--- src/rtl/mult_feeder.sv ---
// ============================================================================
//  Module      : mult_feeder
//  Description : Issue/collect stage around a fixed-latency signed multiplier.
//                Credit-guarded result FIFO so results are never dropped.
//  Revision    : 1.0 - initial release
// ============================================================================
`default_nettype none

module mult_feeder #(
    parameter int DATA_LEN     = 32,
    parameter int TAG_LEN      = 4,
    parameter int MULT_LATENCY = 3,
    parameter int FIFO_DEPTH   = 8
) (
    input  logic                clk,
    input  logic                reset,
    input  logic                in_valid,
    output logic                in_ready,
    input  logic [DATA_LEN-1:0] in_a,
    input  logic [DATA_LEN-1:0] in_b,
    input  logic [TAG_LEN-1:0]  in_tag,
    output logic [DATA_LEN-1:0] mul_a,
    output logic [DATA_LEN-1:0] mul_b,
    input  logic [DATA_LEN-1:0] mul_result,
    output logic                out_valid,
    input  logic                out_ready,
    output logic [DATA_LEN-1:0] out_result,
    output logic [TAG_LEN-1:0]  out_tag,
    output logic                busy
);

    localparam int c_PTR_W = $clog2(FIFO_DEPTH);
    localparam int c_CNT_W = $clog2(FIFO_DEPTH + 1);

    localparam logic [c_PTR_W-1:0] c_PTR_ONE = c_PTR_W'(1);
    localparam logic [c_CNT_W-1:0] c_CNT_ONE = c_CNT_W'(1);
    localparam logic [c_CNT_W-1:0] c_CNT_MAX = c_CNT_W'(FIFO_DEPTH);

    logic [c_CNT_W-1:0] r_credit;
    logic [c_CNT_W-1:0] r_count;
    logic [c_PTR_W-1:0] r_wr_ptr;
    logic [c_PTR_W-1:0] r_rd_ptr;

    // One extra stage beyond MULT_LATENCY: the product is valid after edge
    // E+MULT_LATENCY and is captured into the FIFO on the following edge.
    logic               r_vld [0:MULT_LATENCY];
    logic [TAG_LEN-1:0] r_tag [0:MULT_LATENCY];

    logic [DATA_LEN-1:0] r_mem_data [0:FIFO_DEPTH-1];
    logic [TAG_LEN-1:0]  r_mem_tag  [0:FIFO_DEPTH-1];

    logic w_accept;
    logic w_pop;
    logic w_push;

    assign in_ready  = (r_credit < c_CNT_MAX);
    assign out_valid = (r_count != '0);
    assign busy      = (r_credit != '0);
    assign w_accept  = in_valid & in_ready;
    assign w_pop     = out_valid & out_ready;
    assign w_push    = r_vld[MULT_LATENCY];

    // Head is forced to zero while empty so stale entries are never visible.
    assign out_result = out_valid ? r_mem_data[r_rd_ptr] : '0;
    assign out_tag    = out_valid ? r_mem_tag[r_rd_ptr]  : '0;

    always_ff @(posedge clk or posedge reset) begin
        if (reset) begin
            mul_a <= '0;
            mul_b <= '0;
        end else if (w_accept) begin
            mul_a <= in_a;
            mul_b <= in_b;
        end
    end

    always_ff @(posedge clk or posedge reset) begin
        if (reset) begin
            for (int i = 0; i <= MULT_LATENCY; i++) begin
                r_vld[i] <= 1'b0;
                r_tag[i] <= '0;
            end
        end else begin
            r_vld[0] <= w_accept;
            r_tag[0] <= in_tag;
            for (int i = 1; i <= MULT_LATENCY; i++) begin
                r_vld[i] <= r_vld[i-1];
                r_tag[i] <= r_tag[i-1];
            end
        end
    end

    always_ff @(posedge clk or posedge reset) begin
        if (reset) begin
            r_credit <= '0;
        end else begin
            unique case ({w_accept, w_pop})
                2'b10:   r_credit <= r_credit + c_CNT_ONE;
                2'b01:   r_credit <= r_credit - c_CNT_ONE;
                default: r_credit <= r_credit;
            endcase
        end
    end

    // Storage needs no reset: the head is masked while empty.
    always_ff @(posedge clk) begin
        if (w_push) begin
            r_mem_data[r_wr_ptr] <= mul_result;
            r_mem_tag[r_wr_ptr]  <= r_tag[MULT_LATENCY];
        end
    end

    always_ff @(posedge clk or posedge reset) begin
        if (reset) begin
            r_wr_ptr <= '0;
            r_rd_ptr <= '0;
            r_count  <= '0;
        end else begin
            if (w_push) begin
                r_wr_ptr <= r_wr_ptr + c_PTR_ONE;
            end
            if (w_pop) begin
                r_rd_ptr <= r_rd_ptr + c_PTR_ONE;
            end
            unique case ({w_push, w_pop})
                2'b10:   r_count <= r_count + c_CNT_ONE;
                2'b01:   r_count <= r_count - c_CNT_ONE;
                default: r_count <= r_count;
            endcase
        end
    end

endmodule

`default_nettype wire

--- config.mk ---
export PLATFORM = asap7
export DESIGN_NAME = mult_feeder
export DESIGN_NICKNAME = d
export VERILOG_FILES = /design/src/rtl/mult_feeder.sv
export SDC_FILE = /design/constraint.sdc
export NUM_CORES = 1
export LEC_CHECK = 0
export ABC_AREA = 1
export BUFFER_PORTS_ARGS = -buffer_cell BUFx2_ASAP7_75t_R
export CAP_MARGIN = 10
export CORE_MARGIN = 3
export CORE_UTILIZATION = 50
export CORNER = BC
export DETAILED_ROUTE_END_ITERATION = 8
export MAX_ROUTING_LAYER = M5
export PLACE_DENSITY = 0.77
export SLEW_MARGIN = 5
export SYNTH_ARGS = -nofsm -noshare
export SYNTH_HDL_FRONTEND = slang
export SYNTH_SLANG_ARGS = --single-unit
--- constraint.sdc ---
# times in ps, capacitances in fF
create_clock -name clk -period 180 [get_ports clk]
set_input_delay 18 -clock clk [delete_from_list [all_inputs] [get_ports clk]]
set_output_delay 18 -clock clk [all_outputs]
set_load 3 [all_outputs]
* Word level (Yosys, flattened, before mapping) *
Memories as Yosys holds them, arrays and structs flattened.
Index checks and enable logic that the tools add are counted.

operators by class
  $add $sub $neg = 6
  $lt $le $gt $ge = 1
  equality and inequality tests = 4
  multiplexer cells = 6
  bitwise logic cells = 2
  reductions and logical operators = 4

operators by type and width
  operator                                           count
  2-to-1 mux 32 bit                                  1
  case mux 4 bit (2 select lines)                    2
  adder 4 x 1 -> 4 bit (second input constant)       2
  nonzero test 4 bit                                 2
  subtractor 4 x 1 -> 4 bit (second input constant)  2
  adder 3 x 1 -> 3 bit (second input constant)       2
  == test 2 x 1 -> 1 bit (second input constant)     2
  == test 2 bit (second input constant)              2
  < comparator 4 bit (second input constant)         1
  2-to-1 mux 4 bit                                   1
  nonzero test 2 bit                                 2
  bitwise AND 1 bit                                  2
  2-to-1 mux 1 bit                                   2

word-level totals
  register bits = 98
  bits in writable memories = 288
  input port bits = 104
  output and inout bits = 103
  logic and storage cells = 39
  memories kept = 2

memory list
  memory      depth  bits a word  rd ports  clocked after memory_dff  write ports  line  text
  r_mem_data  8      32           1         0                         1            49    logic [DATA_LEN-1:0] r_mem_data [0:FIFO_DEPTH-1];
  r_mem_tag   8      4            1         0                         1            50    logic [TAG_LEN-1:0] r_mem_tag [0:FIFO_DEPTH-1];

* Longest topological paths before layout *
Gate-level depths: netlist of the first run.

  depth after elaboration = 4
  mapped depth = 8

* Least setup slack after synthesis of the first run *
No wires, ideal clock.

  path kind = reg2reg
  start point = register r_count[2]
  end point = register r_credit[2]
  arrival time = 195.2 ps
  data required time = 165.1 ps
  setup slack = -30.1 ps
  cell stages (with the launch flop) = 8
  path buffers = 0
  clock period less this slack = 210.1 ps
  cell sequence = DFFASRHQNx1 -> NAND2x2 -> OAI21x1 -> NOR2x1 -> FAx1 -> XOR2x2 -> AND3x1 -> AO221x1

between the ends
  cells in the longest elaborated chain, start to end = 4

ends and longest elaborated chain
  item                                                                   line  text
  start: declaration                                                     40    logic [c_CNT_W-1:0] r_count;
  start signal: assignment                                               126   2'b10: r_count <= r_count + c_CNT_ONE;
  start signal: assignment                                               127   2'b01: r_count <= r_count - c_CNT_ONE;
  start signal: assignment                                               128   default: r_count <= r_count;
  nonzero test 4 bit (*)                                                 57    assign out_valid = (r_count != '0);
  bitwise AND 1 bit (*)                                                  60    assign w_pop = out_valid & out_ready;
  == test 2 x 1 -> 1 bit or == test 2 bit (tied branches)                97    unique case ({w_accept, w_pop})
  case mux 4 bit (2 select lines) or nonzero test 2 bit (tied branches)  --
  end signal: assignment                                                 98    2'b10: r_credit <= r_credit + c_CNT_ONE;
  end signal: assignment                                                 99    2'b01: r_credit <= r_credit - c_CNT_ONE;
  end signal: assignment                                                 100   default: r_credit <= r_credit;
  end: declaration                                                       39    logic [c_CNT_W-1:0] r_credit;

Mark *: on every way between the ends. The rest lies on a longest branch, timed or not.
A chain may end at the register's enable or synchronous reset.

* Worst setup path in the final report of the first run *
  start point = register r_rd_ptr[1]
  end point = output out_tag[0]

between the ends
  cells in the longest elaborated chain, start to end = 2

ends and longest elaborated chain
  item                      line  text
  start: declaration        42    logic [c_PTR_W-1:0] r_rd_ptr;
  start signal: assignment  123   r_rd_ptr <= r_rd_ptr + c_PTR_ONE;
  memory (8 x 4 bit)        --
  2-to-1 mux 4 bit          65    assign out_tag = out_valid ? r_mem_tag[r_rd_ptr] : '0;
  end: declaration          28    output logic [TAG_LEN-1:0] out_tag,

Every way passes these cells.

==> flow_metrics.py, run 1 <==
metrics = {
    "setup_path": {
        "crit_arrival_ps": 256,
        "criticalPathCategory": "reg -> out",
        "cp_max_fo": 25,
        "cp.required_ps": 162,
        "critPathLaunchType": "register",
        "crit_path_end_kind": "primary output",
    },
    "sta": {
        "skew_ps": 8.11,
        "fmax_ghz": 3.66,
        "fin_ws_ps": -93.5,
        "period_needed_ps": 274,
        "finalSetupViolations": 52,
        "hold_viol": 0,
        "hold_ws_ps": 4.43,
        "rsz0062_at_grt": "true",
        "finalSetupTns_ps": -3401,
        "worst_pin_slew_ps": 109,
        "slew_viol_final": 0,
        "post-route-period-util": 1.52,
        "max_slew_margin": 0.661,
    },
    "floorplan": {
        "die_h_um": 28.3,
        "ios": 207,
        "core-area_um2": 485,
        "start_util": 0.510,
        "die_x_um": 28.3,
        "row_count": 81,
        "die_area_um2": 798,
    },
    "run_status": {
        "violations": "negative setup slack",
        "outcome": "complete, but fails checks",
    },
    "synth": {
        "async_flop_share": 0.254,
        "synth_warnings": 1,
        "ys_seq_elements": 386,
        "ys_types": 27,
        "postSynthCellCount": 1790,
        "syn_area_per_cell_um2": 0.138,
        "seq_area_frac_synth": 0.489,
        "syn-cell-area_um2": 248,
        "dominantRegCellSynth": "DFFHQNx1",
    },
    "detailed_routing": {
        "drt_iter0_markers": 397,
        "via_count": 19400,
        "drtPass1Iterations": 4,
        "drc": 0,
        "drtAntennaViolNets": 0,
        "viasPerCell": 7.34,
        "wire_per_inst_um": 2.50,
        "routed_wl_um": 6630,
    },
    "final_layout": {
        "layout_common_cells": "509 x BUFx2, 459 x AO21x1, 288 x DFFHQNx1",
        "insertedDiodeCount": 0,
        "num-nets-final": 2580,
        "drive_gt1_frac": 0.423,
        "fin_cells": 2649,
        "area_delta_synth_final_pct": 27.3,
        "final_common_cell": "BUFx2",
        "fin_area_um2": 315,
    },
    "placement": {
        "routabilityCongestion": 0.619,
        "dp_hpwl_um": 4000,
        "dp.cells": 2220,
        "post_dp_cell_area_um2": 272,
        "port_buffers": 206,
    },
    "clock_tree": {
        "clk_pin_slew_worst_paths_ps": 18,
        "cts_buffers": 20,
        "cts_tree": "done",
        "cts_buffer_depth": 3,
        "clock_latency_ps": 70,
        "clock-root-buffer": "BUFx8",
        "cts_max_level": 1,
        "cts.sinks": 386,
    },
    "pwr": {
        "leakage_nw": 185,
        "power_density_nw_per_um2": 61500,
        "total_power_mw": 19.4,
        "irDropWorstVdd_v": 0.0197,
    },
    "global_routing": {
        "grt_pass1_vias": 17600,
        "grt_max_degree": 66,
        "grt_usage": 0.122,
        "grt_pass1_wl_um": 9800,
        "grt_overflow": 0,
    },
    "run": {
        "maxCapViolCount": 0,
    },
    "hold_path": {
        "hold_class": "in -> reg",
    },
}
[stage by stage]
step / util / setup WS, ps
floorplan: - / -29.0
global placement: 0.561 / -24.5
global route: 0.649 / -100
CTS: 0.634 / -93.2
finish: 0.649 / -93.5
detailed placement: 0.561 / -26.6
[final cells by class]
type | count | area (µm²)
clock inverter | 1 | 0.0583
sequential | 386 | 121
timing repair buffer | 707 | 61.8
tie | 98 | 4.29
tap | 162 | 4.72
multi-input combinational | 1162 | 111
fill | 2150 | 170
clock buffer | 34 | 8.03
timing repair inverter | 1 | 0.0729
inverter | 98 | 4.53
[worst max-delay path: stages (launching register included)]
cell	delay, ps
DFFASRHQNx1	48
BUFx3	22
BUFx12f	15
AO21x1	22
AO21x1	18
AO21x1	17
AOI21x1	11
BUFx3	18
[synthesized netlist by cell type (7+ instances only)]
master       count  area, µm²
AO21x1         459       40.2
DFFHQNx1       288       84.0
NAND2x1        261       22.8
OA21x2         257       26.2
BUFx2          102       7.44
DFFASRHQNx1     98       37.1
INVx1           94       4.11
AND3x1          66       5.77
AOI21x1         38       4.43
OAI21x1         34       3.97
BUFx3           15       1.31
BUFx4f          14       1.63
XOR2x2          13       2.08
BUFx6f          12       1.75
NAND2x2         10       1.46
NOR2x1           7      0.612
[worst paths after layout]
check | startpoint | end | slack (ps) | depth (start not counted)
max | r_rd_ptr[1]$_DFFE_PP0P_ | out_tag[0] | -94 | 7
min | in_a[10] | mul_a[10]$_DFFE_PP0P_ | 4 | 6
max reg2reg | r_count[3]$_DFFE_PP0P_ | r_count[2]$_DFFE_PP0P_ | -30 | 9
min reg2reg | r_vld[3]$_DFF_PP0_ | r_vld[2]$_DFF_PP0_ | 27 | 1
max in group asynchronous | reset | mul_b[29]$_DFFE_PP0P_ | 136 | 6
min in group asynchronous | reset | mul_a[18]$_DFFE_PP0P_ | 7 | 6
[what timing repair did]
action	in CTS	in global routing
setup buffers	16	29
gates resized for setup	44	90
endpoints found under the setup margin	52	153
hold buffers	336	0
hold endpoints to repair	360	0
gates cloned	4	14
pin swaps	6	47
[metal layers]
| metal | vias up | track usage | share of wire | wire [µm] |
|---|---|---|---|---|
| M7 | - | - | 0 | 0 |
| M2 | 10500 | 0.201 | 0.33 | 2180 |
| M6 | 0 | - | 0 | 0 |
| M1 | 7267 | - | - | - |
| M3 | 1496 | 0.191 | 0.48 | 3200 |
| M5 | 0 | 0.0220 | 0.037 | 247 |
| M4 | 188 | 0.0424 | 0.15 | 1000 |
[state kept, by name, summed over array words and instances, names as in the netlist]
name,cells
r_mem_data,256
r_vld,3
mul_b,32
r_count,4
r_wr_ptr,3
r_tag,16
r_credit,4
mul_a,32
r_rd_ptr,3
w_push,1
r_mem_tag,32
[kinds of logic after synthesis]
| logic type | Yosys count | share of synthesized area |
|---|---|---|
| fa+ha+maj | 2 | 0.00165 |
| xor+xnor | 13 | 0.00842 |
| buf+inv | 241 | 0.0665 |
| other cells | 1 | 0.000177 |
| simple gates | 357 | 0.131 |
| compound gates | 790 | 0.303 |
| flops | 386 | 0.489 |
[report_power, final]
group          total, mW  switching (mW)  internal, mW
sequential          6.98            1.04          5.94
clock               2.33            1.10          1.23
combinational       10.1            4.55          5.52
total               19.4            6.69          12.7
Note: power is estimated with default switching activity, not from simulation.
==> inputs of run 2 (changes only) <==
- PLACE_DENSITY: 0.77 -> 0.74
- clock period: 180 -> 290 ps (I/O delays scaled with it)
==> run 2 against run 1 <==
Clock skew grew 1.2 ps. Sequential power shrank 38%. The run ends with negative hold slack unresolved. Setup slack gained 99 ps. Die area is the same. Routed wire length shrank 7.4%. Critical path type unchanged.
==> flow_metrics.py, run 2 (synthesized netlist as in run 1, its figures left out) <==
metrics = {
    "placement": {
        "dp.cells": 2152,
        "post_dp_cell_area_um2": 265,
        "dp_hpwl_um": 3750,
        "port_buffers": 206,
        "routabilityCongestion": 0.609,
    },
    "clock_tree": {
        "cts.sinks": 386,
        "clock_latency_ps": 73,
        "clk_pin_slew_worst_paths_ps": 17,
        "cts_tree": "done",
        "cts_buffers": 21,
        "cts_buffer_depth": 3,
        "clock-root-buffer": "BUFx8",
        "cts_max_level": 1,
    },
    "sta": {
        "skew_ps": 9.28,
        "fmax_ghz": 3.51,
        "max_slew_margin": 0.509,
        "rsz0062_at_grt": "true",
        "hold_ws_ps": -2.95,
        "post-route-period-util": 0.983,
        "finalSetupTns_ps": 0,
        "worst_pin_slew_ps": 157,
        "period_needed_ps": 285,
        "hold_viol": 20,
        "slew_viol_final": 0,
        "finalSetupViolations": 0,
    },
    "setup_path": {
        "rr_startpoint": "w_push$_DFF_PP0_",
        "crit_path_end_kind": "primary output",
        "crit_arrival_ps": 256,
        "crit_chain": "BUFx6f -> BUFx6f -> BUFx16f -> AO21x1 -> AO21x1 -> AOI21x1 -> BUFx2",
        "critPathLaunchType": "register",
        "reg2reg_to": "r_mem_data[2][3]$_DFFE_PP_",
        "cp.required_ps": 261,
        "rr_worst_depth": 6,
        "r2r_slack_ps": 40,
        "slowest_delay_ps": 43,
        "cp_max_fo": 73,
        "path_buf_inv": 4,
        "path_delay_family": "buffers and inverters",
        "cp_slowest_cell": "DFFASRHQNx1",
        "criticalPathCategory": "reg -> out",
    },
    "global_routing": {
        "grt_overflow": 0,
        "grt_pass1_wl_um": 9240,
        "grt_pass1_vias": 16600,
        "grt_max_degree": 74,
        "grt_usage": 0.115,
    },
    "floorplan": {
        "core-area_um2": 485,
        "die_h_um": 28.3,
        "die_area_um2": 798,
        "die_x_um": 28.3,
        "row_count": 81,
        "ios": 207,
        "start_util": 0.510,
    },
    "final_layout": {
        "seq_area_um2": 121,
        "fin_cells": 2443,
        "largest_reg_flops": 256,
        "largest_register": "r_mem_data",
        "n_fill_cell": 2292,
        "insertedDiodeCount": 0,
        "area_delta_synth_final_pct": 18.5,
        "layout_common_cells": "459 x AO21x1, 429 x BUFx2, 288 x DFFHQNx1",
        "fin_area_um2": 294,
        "drive_gt1_frac": 0.366,
        "final_common_cell": "AO21x1",
        "num-nets-final": 2372,
        "multi_input_area_um2": 110,
    },
    "detailed_routing": {
        "drt_iter0_markers": 370,
        "drtAntennaViolNets": 0,
        "routed_wl_um": 6140,
        "drtPass1Iterations": 4,
        "drc": 0,
        "viasPerCell": 7.44,
        "via_count": 18200,
        "wire_per_inst_um": 2.51,
    },
    "hold_path": {
        "min_from": "in_a[4]",
        "whs_path_depth": 5,
        "hold_end": "mul_a[4]$_DFFE_PP0P_",
        "hold_class": "in -> reg",
    },
    "pwr": {
        "total_power_mw": 11.4,
        "leakage_nw": 161,
        "irDropWorstVdd_v": 0.0149,
        "power_density_nw_per_um2": 38900,
    },
    "run_status": {
        "violations": "negative hold slack",
        "outcome": "complete, but fails checks",
    },
    "run": {
        "maxCapViolCount": 0,
    },
}
## run 2: worst max-delay path by stage
stage	start	end	slack [ps]	cells past startpoint
4_1_cts	r_rd_ptr[0]$_DFFE_PP0P_	out_result[30]	-2	8
6_report	r_rd_ptr[0]$_DFFE_PP0P_	out_tag[2]	5	7
2_1_floorplan	r_count[2]$_DFFE_PP0P_	r_credit[2]$_DFFE_PP0P_	80	7
5_1_grt	r_rd_ptr[0]$_DFFE_PP0P_	out_result[30]	-2	7
3_3_place_gp	r_rd_ptr[0]$_DFFE_PP0P_	out_result[4]	52	7
3_5_place_dp	r_rd_ptr[0]$_DFFE_PP0P_	out_result[4]	49	7
## run 2: metal layers
layer | wire length, µm | global-route usage
M2 | 2180 | 0.198
M3 | 2890 | 0.174
M4 | 898 | 0.0411
M5 | 180 | 0.0172
M6 | 0 | -
M7 | 0 | -
## run 2: layout make-up
type                            count  area share
Sequential cell                   386       0.413
Multi-Input combinational cell   1162       0.375
Timing Repair Buffer              498       0.136
Clock buffer                       30      0.0274
Tap cell                          162      0.0161
Inverter                           98      0.0151
Tie cell                           98      0.0146
Clock inverter                      8     0.00313
Timing Repair inverter              1    0.000199
## run 2: per-stage QoR
step                setup slack, ps  utilization
floorplan                      79.9            -
global placement               51.8        0.545
detailed placement             49.1        0.545
CTS                           -1.73        0.601
global route                  -2.11        0.605
finish                         5.05        0.605
## run 2: repair_timing
item / 4_1_cts / 5_1_grt
cloned: 2 / 2
setup buffers: 5 / 3
hold endpoints to repair: 363 / 10
gates resized for setup: 10 / 25
hold buffers: 231 / 10
endpoints found under the setup margin: 37 / 35
pin swaps: 1 / 29
## run 2: power breakdown
group	total, mW	internal (mW)	switching [mW]
registers	4.32	3.69	0.639
logic	5.58	2.94	2.65
clock network	1.53	0.796	0.730
total	11.4	7.42	4.01
## run 2: worst register-to-register path: stages (launching register included)
cell and delay, ps:
DFFASRHQNx1 55, INVx2 19, AND2x4 30, NAND2x2 34, BUFx6f 34, NAND2x1 52
OA21x2 18
